File: src/rtl/achannel_rx_fifo_pkg.sv
// Shared constants for the RMI receive-path FIFO: message geometry and address byte offsets.
`timescale 1ns/1ps
package achannel_rx_fifo_pkg;
    localparam int SIZE_DATA        = 56;
    localparam int RMI_MSG_SIZE_DEF = SIZE_DATA + 24;
    localparam int LOG2_DEPTH_DEF   = 2;
    // Physical origin address bytes sit above the payload: X, then Y, then local on top.
    localparam int ADDR_X_LSB       = SIZE_DATA;
    localparam int ADDR_Y_LSB       = SIZE_DATA + 8;
    localparam int ADDR_LOCAL_LSB   = SIZE_DATA + 16;
endpackage

File: src/rtl/achannel_fifo_mem.sv
// Simple dual-port message storage: registered write, combinational read, no reset.
`timescale 1ns/1ps
module achannel_fifo_mem
    import achannel_rx_fifo_pkg::*;
#(
    parameter int RMI_MSG_SIZE = RMI_MSG_SIZE_DEF,
    parameter int LOG2_DEPTH   = LOG2_DEPTH_DEF
) (
    input  logic                    clk_i,
    input  logic                    we_i,
    input  logic [LOG2_DEPTH-1:0]   waddr_i,
    input  logic [RMI_MSG_SIZE-1:0] wdata_i,
    input  logic [LOG2_DEPTH-1:0]   raddr_i,
    output logic [RMI_MSG_SIZE-1:0] rdata_o
);
    localparam int DEPTH = 2 ** LOG2_DEPTH;

    logic [RMI_MSG_SIZE-1:0] mem_q [DEPTH];

    always_ff @(posedge clk_i) begin
        if (we_i) begin
            mem_q[waddr_i] <= wdata_i;
        end
    end

    assign rdata_o = mem_q[raddr_i];
endmodule

File: src/rtl/achannel_rx_fifo.sv
// Elastic buffer between the RTSNoC bridge rx achannel and an HLS component input achannel.
`timescale 1ns/1ps
module achannel_rx_fifo
    import achannel_rx_fifo_pkg::*;
#(
    parameter int RMI_MSG_SIZE = RMI_MSG_SIZE_DEF,
    parameter int LOG2_DEPTH   = LOG2_DEPTH_DEF
) (
    input  logic                    clk_i,
    input  logic                    rst_n_i,
    input  logic [RMI_MSG_SIZE-1:0] br_z_i,
    input  logic                    br_vz_i,
    output logic                    br_lz_o,
    input  logic                    cmp_lz_i,
    output logic [RMI_MSG_SIZE-1:0] cmp_z_o,
    output logic                    cmp_vz_o,
    output logic [LOG2_DEPTH:0]     level_o,
    output logic                    overflow_o
);
    localparam int DEPTH = 2 ** LOG2_DEPTH;
    localparam int LW    = LOG2_DEPTH + 1;

    logic [LOG2_DEPTH-1:0]   wr_ptr_q, wr_ptr_d;
    logic [LOG2_DEPTH-1:0]   rd_ptr_q, rd_ptr_d;
    logic [LW-1:0]           level_q, level_d;
    logic                    br_lz_q, br_lz_d;
    logic                    cmp_vz_q, cmp_vz_d;
    logic [RMI_MSG_SIZE-1:0] cmp_z_q, cmp_z_d;
    logic                    ovf_q, ovf_d;
    logic [RMI_MSG_SIZE-1:0] head;
    logic                    wr_acc;
    logic                    rd_fire;

    assign wr_acc  = br_vz_i & br_lz_q;
    // A request seen while a pulse is out belongs to the previous handshake.
    assign rd_fire = cmp_lz_i & ~cmp_vz_q & (level_q != '0);

    always_comb begin
        level_d  = level_q + LW'(wr_acc) - LW'(rd_fire);
        wr_ptr_d = wr_acc  ? wr_ptr_q + 1'b1 : wr_ptr_q;
        rd_ptr_d = rd_fire ? rd_ptr_q + 1'b1 : rd_ptr_q;
        br_lz_d  = (level_d < LW'(DEPTH));
        cmp_vz_d = rd_fire;
        cmp_z_d  = rd_fire ? head : cmp_z_q;
        ovf_d    = ovf_q | (br_vz_i & ~br_lz_q);
    end

    always_ff @(posedge clk_i or negedge rst_n_i) begin
        if (!rst_n_i) begin
            wr_ptr_q <= '0;
            rd_ptr_q <= '0;
            level_q  <= '0;
            br_lz_q  <= 1'b0;
            cmp_vz_q <= 1'b0;
            cmp_z_q  <= '0;
            ovf_q    <= 1'b0;
        end else begin
            wr_ptr_q <= wr_ptr_d;
            rd_ptr_q <= rd_ptr_d;
            level_q  <= level_d;
            br_lz_q  <= br_lz_d;
            cmp_vz_q <= cmp_vz_d;
            cmp_z_q  <= cmp_z_d;
            ovf_q    <= ovf_d;
        end
    end

    achannel_fifo_mem #(
        .RMI_MSG_SIZE (RMI_MSG_SIZE),
        .LOG2_DEPTH   (LOG2_DEPTH)
    ) u_mem (
        .clk_i   (clk_i),
        .we_i    (wr_acc),
        .waddr_i (wr_ptr_q),
        .wdata_i (br_z_i),
        .raddr_i (rd_ptr_q),
        .rdata_o (head)
    );

    assign br_lz_o    = br_lz_q;
    assign cmp_vz_o   = cmp_vz_q;
    assign cmp_z_o    = cmp_z_q;
    assign level_o    = level_q;
    assign overflow_o = ovf_q;
endmodule

File: config.mk
export PLATFORM = ihp-sg13g2
export DESIGN_NAME = achannel_rx_fifo
export DESIGN_NICKNAME = d
export VERILOG_FILES = /design/src/rtl/achannel_rx_fifo_pkg.sv /design/src/rtl/achannel_fifo_mem.sv /design/src/rtl/achannel_rx_fifo.sv
export SDC_FILE = /design/constraint.sdc
export NUM_CORES = 1
export LEC_CHECK = 0
export BUFFER_PORTS_ARGS = -buffer_cell sg13g2_buf_2
export CAP_MARGIN = 20
export CORE_MARGIN = 25
export CORE_UTILIZATION = 60
export DETAILED_ROUTE_END_ITERATION = 6
export PLACE_DENSITY = 0.84
export SKIP_CTS_REPAIR_TIMING = 1
export SLEW_MARGIN = 10
export SYNTH_ARGS = -nofsm -noshare
export SYNTH_HDL_FRONTEND = slang
export SYNTH_HIERARCHICAL = 1
export SYNTH_SLANG_ARGS = --single-unit
File: constraint.sdc
create_clock -name clk_i -period 1.74 [get_ports clk_i]
set_input_delay 0.087 -clock clk_i [delete_from_list [all_inputs] [get_ports clk_i]]
set_output_delay 0.087 -clock clk_i [all_outputs]
set_load 0.1 [all_outputs]
File: ihp-sg13g2_excerpts/config.mk
# From ihp-sg13g2/config.mk (excerpt)
# The design's config.mk overrides what is set with ?=.
export DONT_USE_CELLS += \
sg13g2_lgcp_1 \
sg13g2_sighold \
sg13g2_slgcp_1 \
sg13g2_dfrbp_2
export MIN_ROUTING_LAYER    ?= Metal2
export MAX_ROUTING_LAYER    ?= Metal5
File: ihp-sg13g2_excerpts/tech.lef
# From ihp-sg13g2/lef/sg13g2_tech.lef (excerpt)
LAYER Metal1
  TYPE ROUTING ;
  DIRECTION HORIZONTAL ;
  PITCH 0.42 ;
  WIDTH 0.16 ;
END Metal1
LAYER Metal2
  TYPE ROUTING ;
  DIRECTION VERTICAL ;
  PITCH 0.48 ;
  WIDTH 0.20 ;
END Metal2
LAYER Metal3
  TYPE ROUTING ;
  DIRECTION HORIZONTAL ;
  PITCH 0.42 ;
  WIDTH 0.20 ;
END Metal3
LAYER Metal4
  TYPE ROUTING ;
  DIRECTION VERTICAL ;
  PITCH 0.48 ;
  WIDTH 0.20 ;
END Metal4
LAYER Metal5
  TYPE ROUTING ;
  DIRECTION HORIZONTAL ;
  PITCH 0.42 ;
  WIDTH 0.20 ;
END Metal5
# From ihp-sg13g2/lef/sg13g2_stdcell.lef (excerpt)
SITE CoreSite
  CLASS CORE ;
  SIZE 0.48 BY 3.78 ;
END CoreSite
File: ihp-sg13g2_excerpts/setRC.tcl
# From ihp-sg13g2/setRC.tcl (excerpt)
# Resistance in kohm and capacitance in pF, per um of wire. Final timing uses extracted values instead.
set_layer_rc -layer Metal2 -resistance 2.53519E-03 -capacitance 1.69121E-04
set_layer_rc -layer Metal3 -resistance 1.54329E-03 -capacitance 1.82832E-04
set_layer_rc -layer Metal4 -resistance 6.31424E-04 -capacitance 1.66454E-04
set_layer_rc -layer Metal5 -resistance 6.84051E-04 -capacitance 8.57431E-05
set_wire_rc -signal -resistance 2.07259E-03 -capacitance 1.73072E-04
set_wire_rc -clock -resistance 2.48603E-03 -capacitance 1.44812E-04
File: ihp-sg13g2_excerpts/cells.lib
/* Excerpt of the cell library that the flow read, with its values unchanged. It holds, for a
   selection of cell families, the type with the most instances after synthesis of the first run.
   Some cells of the worst setup path after synthesis of the first run are included. Delay tables
   are given for some arcs of that path. Of an arc's conditions, only those that set its delay on
   the path are kept. Other cells, attributes and tables are omitted. */
/* ihp-sg13g2/lib/sg13g2_stdcell_typ_1p20V_25C.lib */
library (sg13g2_stdcell_typ_1p20V_25C) {
  delay_model : table_lookup;
  capacitive_load_unit (1,pf);
  leakage_power_unit : "1pW";
  time_unit : "1ns";
  voltage_unit : "1V";
  nom_temperature : 25;
  nom_voltage : 1.2;
  operating_conditions (sg13g2_stdcell_typ_1p20V_25C) {
    process : 1;
    temperature : 25;
    voltage : 1.2;
  }
  lu_table_template (TIMING_DELAY_7x7ds1) {
    variable_1 : input_net_transition;
    variable_2 : total_output_net_capacitance;
  }
  cell (sg13g2_buf_8) {
    area : 23.5872;
    cell_leakage_power : 692.69;
    pin (X) {
      direction : "output";
      function : "A";
    }
    pin (A) {
      direction : "input";
      capacitance : 0.00856578;
    }
  }
  cell (sg13g2_dfrbpq_1) {
    area : 48.9888;
    cell_leakage_power : 510.516;
    pin (Q) {
      direction : "output";
      function : "IQ";
    }
    pin (CLK) {
      direction : "input";
      capacitance : 0.00276968;
    }
    pin (D) {
      direction : "input";
      capacitance : 0.00141962;
    }
    pin (RESET_B) {
      direction : "input";
      capacitance : 0.00508666;
    }
    ff (IQ,IQN) {
      clear : "RESET_B'";
      clocked_on : "CLK";
      next_state : "D";
    }
  }
  cell (sg13g2_mux2_1) {
    area : 18.144;
    cell_leakage_power : 246.339;
    pin (X) {
      direction : "output";
      function : "(!S*A0)+(S*A1)";
      timing () {
        related_pin : "S";
        timing_sense : negative_unate;
        timing_type : combinational;
        when : "(A0 * !A1)";
        cell_fall (TIMING_DELAY_7x7ds1) {
          index_1 ("0.0186, 0.0966, 0.174, 0.3294, 0.6408, 1.263, 2.5074");
          index_2 ("0.001, 0.0234, 0.039, 0.0648, 0.108, 0.18, 0.3");
          values ( \
            "0.138607, 0.204684, 0.240811, 0.299048, 0.395457, 0.555442, 0.821987", \
            "0.171992, 0.237997, 0.274246, 0.332492, 0.428918, 0.58914, 0.855724", \
            "0.193266, 0.259153, 0.295551, 0.353757, 0.450214, 0.610351, 0.876965", \
            "0.223782, 0.289763, 0.326061, 0.384371, 0.480781, 0.640974, 0.90745", \
            "0.268417, 0.334422, 0.370815, 0.429111, 0.525507, 0.685743, 0.952196", \
            "0.330238, 0.396961, 0.433315, 0.491585, 0.588106, 0.748273, 1.01484", \
            "0.412935, 0.481315, 0.517845, 0.576458, 0.672935, 0.833431, 1.0999" \
          );
        }
      }
    }
    pin (A0) {
      direction : "input";
      capacitance : 0.00278055;
    }
    pin (A1) {
      direction : "input";
      capacitance : 0.00288461;
    }
    pin (S) {
      direction : "input";
      capacitance : 0.00505031;
    }
  }
  cell (sg13g2_nand2_1) {
    area : 7.2576;
    pin (Y) {
      direction : "output";
      function : "!(A*B)";
      timing () {
        related_pin : "B";
        timing_sense : negative_unate;
        timing_type : combinational;
        cell_fall (TIMING_DELAY_7x7ds1) {
          index_1 ("0.0186, 0.0966, 0.174, 0.3294, 0.6408, 1.263, 2.5074");
          index_2 ("0.001, 0.0234, 0.039, 0.0648, 0.108, 0.18, 0.3");
          values ( \
            "0.0350609, 0.128175, 0.191859, 0.297118, 0.473446, 0.766725, 1.25585", \
            "0.0596944, 0.16506, 0.229528, 0.335047, 0.5114, 0.805367, 1.2942", \
            "0.0739712, 0.196359, 0.264002, 0.370969, 0.547623, 0.84148, 1.33094", \
            "0.0923331, 0.247586, 0.323694, 0.43819, 0.618674, 0.913244, 1.40263", \
            "0.116725, 0.327295, 0.421046, 0.55329, 0.750662, 1.05624, 1.54838", \
            "0.151386, 0.445147, 0.56843, 0.735453, 0.970356, 1.31214, 1.83084", \
            "0.202186, 0.606791, 0.781096, 1.00635, 1.30755, 1.72415, 2.31785" \
          );
        }
      }
    }
    pin (A) {
      direction : "input";
      capacitance : 0.00288593;
    }
    pin (B) {
      direction : "input";
      capacitance : 0.00297812;
    }
  }
  cell (sg13g2_nor3_2) {
    area : 16.3296;
    pin (Y) {
      direction : "output";
      function : "!(A+B+C)";
      timing () {
        related_pin : "A";
        timing_sense : negative_unate;
        timing_type : combinational;
        cell_rise (TIMING_DELAY_7x7ds1) {
          index_1 ("0.0186, 0.0966, 0.174, 0.3294, 0.6408, 1.263, 2.5074");
          index_2 ("0.001, 0.0468, 0.078, 0.1296, 0.216, 0.36, 0.6");
          values ( \
            "0.0698204, 0.274513, 0.411829, 0.638429, 1.01783, 1.65016, 2.70379", \
            "0.0948904, 0.301871, 0.439684, 0.66699, 1.04692, 1.67923, 2.73304", \
            "0.109775, 0.323608, 0.461461, 0.688967, 1.06903, 1.70201, 2.75691", \
            "0.128533, 0.362803, 0.502901, 0.731004, 1.11134, 1.74478, 2.79978", \
            "0.149125, 0.428172, 0.57874, 0.814054, 1.19694, 1.83053, 2.88534", \
            "0.168562, 0.527175, 0.698296, 0.957682, 1.35908, 2.00138, 3.05584", \
            "0.199321, 0.666973, 0.881741, 1.18385, 1.63132, 2.31513, 3.39595" \
          );
        }
      }
    }
    pin (A) {
      direction : "input";
      capacitance : 0.00575969;
    }
    pin (B) {
      direction : "input";
      capacitance : 0.0057518;
    }
    pin (C) {
      direction : "input";
      capacitance : 0.00557185;
    }
  }
}
# Cells and area after synthesis of the first run, for the excerpt's cell types
synth_cells_by_type:
  columns: ["lib_cell", "count", "total_area_um2"]
  rows:
  - ["dfrbpq_1", 410, 20085.4]
  - ["mux2_1", 400, 7257.6]
  - ["buf_8", 35, 825.6]
  - ["nor3_2", 3, 49.0]
  - ["nand2_1", 2, 14.5]
  - ["other types (24)", 142, 4253.0]
  - ["all cells", 992, 32485.0]

# Slew, load and delay along the worst setup path after synthesis of the first run
# OpenSTA, ideal clock, no wires.
synth_launch:
  path_type: "register -> register"
  launch_clock_arrival_ns: 0.0000
synth_arcs:
  columns: ["lib_cell", "pins", "edge_in_out", "in_slew_ns", "fanout", "load_cap_pF", "cell_delay_ns", "out_arrival_ns"]
  rows:
  - ["dfrbpq_1", "CLK -> Q", "rise -> rise", 0.0000, 3, 0.1060, 0.4417, 0.4417]
  - ["nand2_1", "B -> Y", "rise -> fall", 0.4343, 4, 0.0167, 0.2222, 0.6639]
  - ["inv_2", "A -> Y", "fall -> rise", 0.1580, 10, 0.0407, 0.1380, 0.8020]
  - ["inv_4", "A -> Y", "rise -> fall", 0.1118, 2, 0.0116, 0.0440, 0.8459]
  - ["nor3_2", "A -> Y", "fall -> rise", 0.0302, 1, 0.0087, 0.1081, 0.9540]
  - ["buf_8", "A -> X", "rise -> rise", 0.0994, 8, 0.1387, 0.1493, 1.1033]
  - ["buf_16", "A -> X", "rise -> rise", 0.0825, 10, 0.0510, 0.0968, 1.2002]
  - ["mux2_1", "S -> X", "rise -> fall", 0.0294, 1, 0.0014, 0.1445, 1.3446]
synth_capture:
  t_arrival_ns: 1.3446
  t_required_ns: 1.6184
  slack_ns: 0.2737

==> impl_metrics.tcl, run 1 <==
set metrics [dict create \
    fmax_mhz 682.9 \
    syn_area_per_cell_um2 32.75 \
    finClkSkew_ps 12.84 \
    drive_gt1_share_pct 16.86 \
    vias 9660 \
    ys.flop_type "dfrbpq_1" \
    wl_metal4_um 293 \
    slew_viol_final 0 \
    fillers 1929 \
    port_buffers 169 \
    firstDrtPassIters 4 \
    start_kind "input pin" \
    syn_to_final_growth_pct 22.77 \
    tightest_slew_ps 395.1 \
    grt_pass1_vias 10693 \
    antenna_found_initial 0 \
    synth_common_cells "dfrbpq_1, mux2_1, mux4_1, buf_8, buf_16" \
    drc_errors 0 \
    cts_buffer_depth 3 \
    yosysMostFrequentCell "dfrbpq_1" \
    hold_path_class "input pin to register" \
    final_nets 1765 \
    cp.arrival_ps 1670 \
    cts_sinks 410 \
    ys_ff_latch 410 \
    outcome "complete, no violations" \
    drtAntennaViolNets 0 \
    period_needed_ps 1464 \
    p_per_area_nw_per_um2 1058 \
    top_level_ports 170 \
    grt_start_max_net_pins 9 \
    fin_crit_sh_pct 84.16 \
    synthTopCellsByArea "dfrbpq_1, mux2_1, mux4_1" \
    synthDistinctLibCells 29 \
    critPathMaxFanout 8 \
    die_area_um2 79910 \
    wl_per_cell_um 32.16 \
    tns_ps 0 \
    via_per_inst 5.736 \
    crit_start "br_vz_i" \
    rr_startpoint "br_lz_o" \
    worstSetupPathType "input pin to register" \
    final_util_pct 74.61 \
    grt_setup_unrepaired "false" \
    relSlewSlack_pct 84.24 \
    tritoncts "done" \
    routabilityCongestion 0.5157 \
    grt_pass1_wl_mm 80.27 \
    row_count 61 \
    holdWs_ps 67.20 \
    clock-root-buffer "buf_8" \
    coreArea_um2 53460 \
    synth_largest_area_cell "dfrbpq_1" \
    synth_area_um2 32490 \
    path_clk_slew_ps 30 \
    clk_latency_ps 340 \
    wl_metal3_mm 23.08 \
    end_kind "register" \
    worstHoldStart "cmp_lz_i" \
    ys_seq_area_share_pct 61.83 \
    setup-violations-final 0 \
    htreeDepth 3 \
    cp.required_ps 1950 \
    vdd_drop_max_uv 11700 \
    die_w_um 282.7 \
    start_util_pct 60.77 \
    finalHoldViolCount 0 \
    leakage_uw 1.212 \
    wl_metal2_mm 30.78 \
    drv_fanout 0 \
    fp.dieH_um 282.7 \
    yosys_warnings 4 \
    syn_inst 992 \
    drt-total-wl_mm 54.16 \
    initialDrtViolationCount 351 \
    post-dp-hpwl_mm 40.30 \
    yosysTopAreaCellShare_pct 61.83 \
    grt.overflow.total 0 \
    n_tap_cell 0 \
    grtUsageTotal_pct 8.557 \
    numCtsBuffers 61 \
    diodes 0 \
    cap_viol_max_count 0 \
]
## routing by layer
layer	share of wire (%)	global-route usage [%]
Metal2	57	21.36
Metal3	43	13.63
Metal5	0	0
Metal4	0.54	0
## path summary, 6_finish.rpt
path / end / slack [ps] / depth (start not counted)
hold / removal: rd_ptr_q[1] / 70 / 4
setup reg to reg: u_mem/mem_q[3][56] / 310 / 6
setup / recovery: u_mem/mem_q[3][56] / 280 / 8
max in group asynchronous: cmp_z_o[14] / 900 / 4
hold reg to reg: cmp_z_o[73] / 310 / 1
min in group asynchronous: cmp_z_o[74] / 390 / 2
## power breakdown
part | total, µW | switching, µW | internal (µW)
registers | 21100 | 1760 | 19400
clock network | 7770 | 2670 | 5100
logic | 13300 | 6670 | 6600
## per-stage QoR
stage	area [µm²]	worst slack (ps)	total power [µW]	instances
6_report	39880	275.6	42190	1684
5_1_grt	39880	196.6	43760	1684
4_1_cts	38540	315.9	42210	1602
3_3_place_gp	35750	338.8	34010	1536
3_5_place_dp	35750	335.0	34400	1536
2_1_floorplan	34800	273.7	32060	1311
## critical path: stages
cell and delay (ps):
dlygate4sd3_1 380, buf_2 100, nand2_1 120, inv_2 90, nand3_1 320, buf_4 210, buf_1 180, mux2_1 180
## layout by cell type, fill, tap and decap left out, types with 2 or more instances in the layout
master / count
dfrbpq_1: 410
mux2_1: 400
tiehi: 320
buf_2: 195
dlygate4sd3_1: 82
mux4_1: 80
buf_1: 78
buf_16: 57
buf_8: 16
buf_4: 8
xnor2_1: 5
nor3_2: 3
nand4_1: 3
inv_1: 3
nand2_1: 2
a21oi_1: 2
nor4_1: 2
nor2b_1: 2
o21ai_1: 2
inv_4: 2
nand3_1: 2
## sequential cells by signal, indices dropped and copies added (netlist names)
register	cells
cmp_vz_o	1
rd_ptr_q	2
u_mem/mem_q	320
wr_ptr_q	2
level_o	3
br_lz_o	1
overflow_o	1
cmp_z_o	80
## layout make-up
| cell class | instances | area [µm²] | share of cell area [%] |
|---|---|---|---|
| inverter | 6 | 45.36 | 0.1137 |
| clock buffer | 66 | 2798 | 7.015 |
| multi-input combinational | 512 | 10680 | 26.77 |
| timing repair buffer | 370 | 3955 | 9.918 |
| tie | 320 | 2322 | 5.823 |
| sequential | 410 | 20090 | 50.36 |
## logic make-up (layout without fill, tap and decap cells)
| logic type | count (synthesis) | after routing | synth area share [%] |
|---|---|---|---|
| compound gates | 5 | 5 | 0.1508 |
| xor+xnor | 6 | 6 | 0.2681 |
| buf+inv | 69 | 442 | 5.284 |
| flops | 410 | 410 | 61.83 |
| mux | 480 | 480 | 31.72 |
| other cells | 1 | 320 | 0.02234 |
| simple gates | 21 | 21 | 0.7205 |
Note: power is estimated with default switching activity, not from simulation.
==> inputs of run 2 (changes only) <==
--- a/config.mk
+++ b/config.mk
@@ -5,12 +5,13 @@
 export SDC_FILE = /design/constraint.sdc
 export NUM_CORES = 1
 export LEC_CHECK = 0
+export ABC_AREA = 1
 export BUFFER_PORTS_ARGS = -buffer_cell sg13g2_buf_2
 export CAP_MARGIN = 20
 export CORE_MARGIN = 25
-export CORE_UTILIZATION = 60
+export CORE_UTILIZATION = 54
 export DETAILED_ROUTE_END_ITERATION = 6
-export PLACE_DENSITY = 0.84
+export PLACE_DENSITY = 0.78
 export SKIP_CTS_REPAIR_TIMING = 1
 export SLEW_MARGIN = 10
 export SYNTH_ARGS = -nofsm -noshare
==> constraint.sdc (replaced) <==
create_clock -name clk_i -period 1.2 [get_ports clk_i]
set_input_delay 0.06 -clock clk_i [delete_from_list [all_inputs] [get_ports clk_i]]
set_output_delay 0.06 -clock clk_i [all_outputs]
set_load 0.1 [all_outputs]
==> run 2 against run 1 <==
Effect of this change: die area rose by 28%; routed wire length increased by 38%; combinational power is 65% higher; area after synthesis is 21% higher; register-to-register slack got worse by 260 ps; final area increased by 17%; global-route usage is 0.74 points higher; sequential power is 39% higher; setup slack got worse by 220 ps; largest cell class unchanged; largest power group unchanged; highest routed layer is now Metal5.
==> impl_metrics.tcl, run 2 <==
set metrics [dict create \
    metal4_usage_pct 0.07441 \
    wl_per_cell_um 23.85 \
    tightest_slew_ps 266.1 \
    clock-root-buffer "buf_8" \
    synth_largest_area_cell "dfrbpq_1" \
    grtUsageTotal_pct 9.293 \
    drv_fanout 0 \
    start_kind "register" \
    via_per_inst 5.280 \
    top_register "u_mem/mem_q" \
    outcome "complete, no violations" \
    drtAntennaViolNets 0 \
    grt_pass1_wl_mm 114.8 \
    leakage_uw 1.923 \
    cts_sinks 410 \
    tritoncts "done" \
    ys_seq_area_share_pct 50.91 \
    start_util_pct 54.50 \
    period_needed_ps 1148 \
    p_per_area_nw_per_um2 1341 \
    finClkSkew_ps 6.647 \
    drive_gt1_share_pct 22.58 \
    yosysMostFrequentCell "nand2_1" \
    synth_comb_area_leader "simple AND/OR/NAND/NOR gates" \
    clk_latency_ps 350 \
    final_common_cell "nand2_1" \
    numCtsBuffers 61 \
    setup-violations-final 0 \
    vias 16531 \
    cp.arrival_ps 1370 \
    yosys_warnings 4 \
    synth_common_cells "nand2_1, dfrbpq_1, nand2_2, nand3_1, nor2b_1" \
    cp.required_ps 1430 \
    grt_pass1_vias 16873 \
    diodes 0 \
    synth_area_um2 39450 \
    syn_area_per_cell_um2 16.63 \
    holdWs_ps 199.4 \
    routabilityCongestion 0.5034 \
    coreArea_um2 72400 \
    cap_viol_max_count 0 \
    drc_errors 0 \
    wl_metal2_mm 41.93 \
    ys.flop_type "dfrbpq_1" \
    grt.busiest_layer "Metal2" \
    drt-total-wl_mm 74.68 \
    critPathMaxFanout 7 \
    slew_viol_final 0 \
    vdd_drop_max_uv 55910 \
    finalHoldViolCount 0 \
    wl_metal3_mm 31.36 \
    grt_start_max_net_pins 9 \
    grt.overflow.total 0 \
    synth_compound_area_share_pct 0.06898 \
    htreeDepth 3 \
    syn_inst 2373 \
    end_kind "register" \
    relSlewSlack_pct 89.39 \
    fin_crit_sh_pct 95.68 \
    top_level_ports 170 \
    n_tap_cell 0 \
    hold_path_class "input pin to register" \
    port_buffers 169 \
    fp.dieH_um 320.3 \
    initialDrtViolationCount 767 \
    ys_ff_latch 410 \
    firstDrtPassIters 5 \
    path_clk_slew_ps 30 \
    post-dp-hpwl_mm 57.69 \
    die_area_um2 102600 \
    worstSetupPathType "register to register" \
    yosysTopAreaCellShare_pct 50.91 \
    final_util_pct 64.68 \
    antenna_found_initial 0 \
    grt_setup_unrepaired "true" \
    synthTopCellsByArea "dfrbpq_1, nand2_1, nand2_2" \
    final_nets 3212 \
    synth_xor_area_share_pct 0.2575 \
    grt_util_metal3_pct 14.47 \
    synthDistinctLibCells 23 \
    largest_reg_flops 320 \
    row_count 71 \
    layout_common_cells "nand2_1, dfrbpq_1, nand2_2" \
    grtUsagemetal2_pct 23.54 \
    muxShareOfSynthArea_pct 3.679 \
    syn_to_final_growth_pct 18.69 \
    yosys.area_share.simple_pct 35.96 \
    wl_metal4_mm 1.375 \
    cts_buffer_depth 3 \
    die_w_um 320.3 \
    fmax_mhz 870.9 \
]
-- run 2: cell types whose count changed after synthesis, moves of 15 or more --
cell	before	now
nor2_1	1	81
buf_4	2	40
mux2_1	400	80
buf_16	16	31
nand2_1	2	969
nand3_1	2	168
nand2_2	0	324
buf_2	10	31
buf_8	35	53
nor2b_1	2	161
mux4_1	80	0
-- run 2: cells by family (layout without fill, tap and decap cells) --
kind of cell              count (synthesis)  count (layout)
and+or+nand+nor                        1708            1708
muxes                                    80              80
DFF                                     410             410
xor gates and xnor gates                  7               7
buffers and inverters                   165             604
other                                     1             320
AOI/OAI and AO/OA                         2               2
-- run 2: area by class of cell --
type	count	area, µm²
fillers	3634	25570
flip-flops and latches	410	20090
multi-input cells	1797	15770
repair buffers	528	5757
clock buffers	66	2798
tie cells	320	2322
inverters	10	85.28
-- run 2: worst paths after layout --
| check | slack [ps] | to | from | cells past startpoint |
|---|---|---|---|---|
| worst max-delay path | 50 | cmp_z_o[53] | level_o[1] | 6 |
| worst min-delay path | 200 | level_o[1] | cmp_lz_i | 5 |
| worst max register to register | 50 | cmp_z_o[53] | level_o[1] | 6 |
| worst min register to register | 280 | overflow_o | overflow_o | 1 |
| max in group asynchronous | 420 | cmp_z_o[57] | rst_n_i | 4 |
| min in group asynchronous | 370 | cmp_z_o[7] | rst_n_i | 2 |
-- run 2: metrics by stage --
step	std cells	cell area, µm²	power (µW)	worst slack, ps	TNS [ps]
floorplan	2692	41780	46940	23.97	0
global placement	2978	42540	50400	-46.26	-949.0
detailed placement	2981	42570	51170	-459.0	-11450
CTS	3047	45360	62680	-479.2	-13870
global route	3131	46830	65810	-5.256	-5.256
finish	3131	46830	62790	51.78	0
-- run 2: layer usage --
| metal | part of all wire (%) | vias to the layer above |
|---|---|---|
| Metal5 | 0.036 | - |
| Metal4 | 1.8 | 4 |
| Metal3 | 42 | 274 |
| Metal2 | 56 | 7373 |
| Metal1 | - | 8880 |
-- run 2: power breakdown --
part | total (µW) | switching (µW) | internal (µW)
clock network | 11400 | 3960 | 7400
logic | 22000 | 13700 | 8290
registers | 29400 | 2330 | 27100
total | 62800 | 20000 | 42800
-- run 2: worst max-delay path: stages, from the launching register on --
cell,delay [ps]
dfrbpq_2,200
nor2_1,80
nand2_2,60
nand2_1,90
buf_2,160
buf_1,210
mux2_1,210
==> inputs of run 3 (changes only) <==
--- a/config.mk
+++ b/config.mk
@@ -11,7 +11,7 @@
 export CORE_MARGIN = 25
 export CORE_UTILIZATION = 54
 export DETAILED_ROUTE_END_ITERATION = 6
-export PLACE_DENSITY = 0.78
+export PLACE_DENSITY = 0.82
 export SKIP_CTS_REPAIR_TIMING = 1
 export SLEW_MARGIN = 10
 export SYNTH_ARGS = -nofsm -noshare
==> run 3 against run 2 <==
Effect of this change: utilization up 0.78 points; setup slack improved by 31 ps; routed wire length rose by 4.0%; flip-flop and latch count stayed put; largest power group unchanged; highest routed layer unchanged.
==> impl_metrics.tcl, run 3 (synthesis gave the netlist of run 2 again) <==
set metrics [dict create \
    layout_common_cells "nand2_1, dfrbpq_1, nand2_2" \
    cts_buffer_depth 3 \
    cp.required_ps 1430 \
    finalHoldViolCount 0 \
    dp.cells 2995 \
    p_int_uw 43200 \
    post-dp-hpwl_mm 59.93 \
    critPathMaxFanout 8 \
    start_kind "register" \
    grt_start_max_net_pins 9 \
    cp.arrival_ps 1350 \
    diodes 0 \
    cts_sinks 410 \
    n_tap_cell 0 \
    cap_viol_max_count 0 \
    leakage_uw 1.926 \
    wl_metal2_mm 43.62 \
    htreeDepth 3 \
    final_nets 3224 \
    slew_viol_final 0 \
    hold_path_class "input pin to register" \
    fin_ws_ps 82.88 \
    top_register "u_mem/mem_q" \
    port_buffers 169 \
    combPwrFrac_pct 35.7 \
    clkPwrFrac_pct 17.9 \
    drive_gt1_share_pct 23.29 \
    final_cells 3143 \
    numCtsBuffers 61 \
    relSlewSlack_pct 90.17 \
    die_area_um2 102600 \
    pwr-share-seq_pct 46.4 \
    vias 16987 \
    grt_setup_unrepaired "true" \
    grtUsageTotal_pct 9.654 \
    path_clk_slew_ps 30 \
    setup-violations-final 0 \
    via_per_inst 5.405 \
    end_kind "register" \
    drv_fanout 0 \
    routabilityCongestion 0.5026 \
    firstDrtPassIters 5 \
    swShare_pct 32.03 \
    tightest_slew_ps 246.5 \
    syn_to_final_growth_pct 20.12 \
    wl_per_cell_um 24.72 \
    grt_pass1_vias 16944 \
    drc_errors 0 \
    clock-root-buffer "buf_8" \
    top_level_ports 170 \
    die_w_um 320.3 \
    dp_slack_ps -59.78 \
    worstSetupPathType "register to register" \
    p_per_area_nw_per_um2 1341 \
    p_switching_uw 20360 \
    grt.overflow.total 0 \
    clk_latency_ps 350 \
    row_count 71 \
    fin_total_pwr_uw 63560 \
    placed_area_um2 43170 \
    coreArea_um2 72400 \
    drtAntennaViolNets 0 \
    fmax_mhz 895.2 \
    vdd_drop_max_uv 40080 \
    final_common_cell "nand2_1" \
    fin_crit_sh_pct 93.09 \
    finClkSkew_ps 6.979 \
    grt_pass1_wl_mm 118.3 \
    wl_metal3_mm 31.56 \
    start_util_pct 54.50 \
    period_needed_ps 1117 \
    antenna_found_initial 0 \
    outcome "complete, no violations" \
    largest_reg_flops 320 \
    initialDrtViolationCount 942 \
    stdcell_area_um2 47390 \
    fp.dieH_um 320.3 \
    drt-total-wl_mm 77.70 \
    wl_metal4_mm 2.516 \
    tritoncts "done" \
]
-- run 3: changes by cell type in the layout (fill, tap and decap cells not counted) --
cell           change
buf_4             +19
buf_16             +1
dlygate4sd3_1      -1
buf_1             -11
dfrbpq_1           -1
dfrbpq_2           +1
inv_2              +1
buf_2             -17
inv_4              -1
buf_8             +21
-- run 3: final cells by class --
type	instances	area, µm²
timing repair buffer	540	6323
fill	3455	25010
multi-input combinational	1797	15770
tie	320	2322
clock buffer	66	2798
sequential	410	20100
inverter	10	81.65
-- run 3: through the flow --
stage	util (%)	hold slack (ps)	TNS [ps]
global route	65.46	119.5	-0.05340
detailed placement	59.63	258.7	-595.9
CTS	63.50	-136.3	-1456
floorplan	-	157.0	0
finish	65.46	148.9	0
global placement	59.63	251.7	-22.32
-- run 3: path summary, 6_finish.rpt --
kind	startpoint	to	slack, ps	depth (start not counted)
worst max-delay path	br_lz_o	u_mem/mem_q[0][54]	80	9
worst min-delay path	cmp_lz_i	level_o[1]	150	5
worst max register to register	br_lz_o	u_mem/mem_q[0][54]	80	9
worst min register to register	u_mem/mem_q[0][76]	u_mem/mem_q[0][76]	290	2
max in group asynchronous	rst_n_i	cmp_z_o[53]	730	3
min in group asynchronous	rst_n_i	cmp_z_o[30]	160	2
-- run 3: worst max-delay path: stages, from the launching register on --
cell and delay, ps:
dfrbpq_2 190, nand2_2 80, inv_4 60, inv_2 30, nor2_2 120, buf_8 130, buf_8 80, buf_2 120
nand3_1 120, nand2_2 50
-- run 3: metal layers --
metal,GRT usage (%),part of all wire (%),vias up
Metal2,25.06,56,7656
Metal1,-,-,8915
Metal5,0,0.013,-
Metal4,0.2067,3.2,4
Metal3,14.45,41,412
-- run 3: power groups by stage --
stage	clock network [µW]	logic, µW	registers, µW
3_3_place_gp	0	21600	29400
6_report	11400	22700	29500
5_1_grt	12000	24600	29900
3_5_place_dp	0	22300	29600
4_1_cts	11500	22400	29500
2_1_floorplan	0	13400	33600
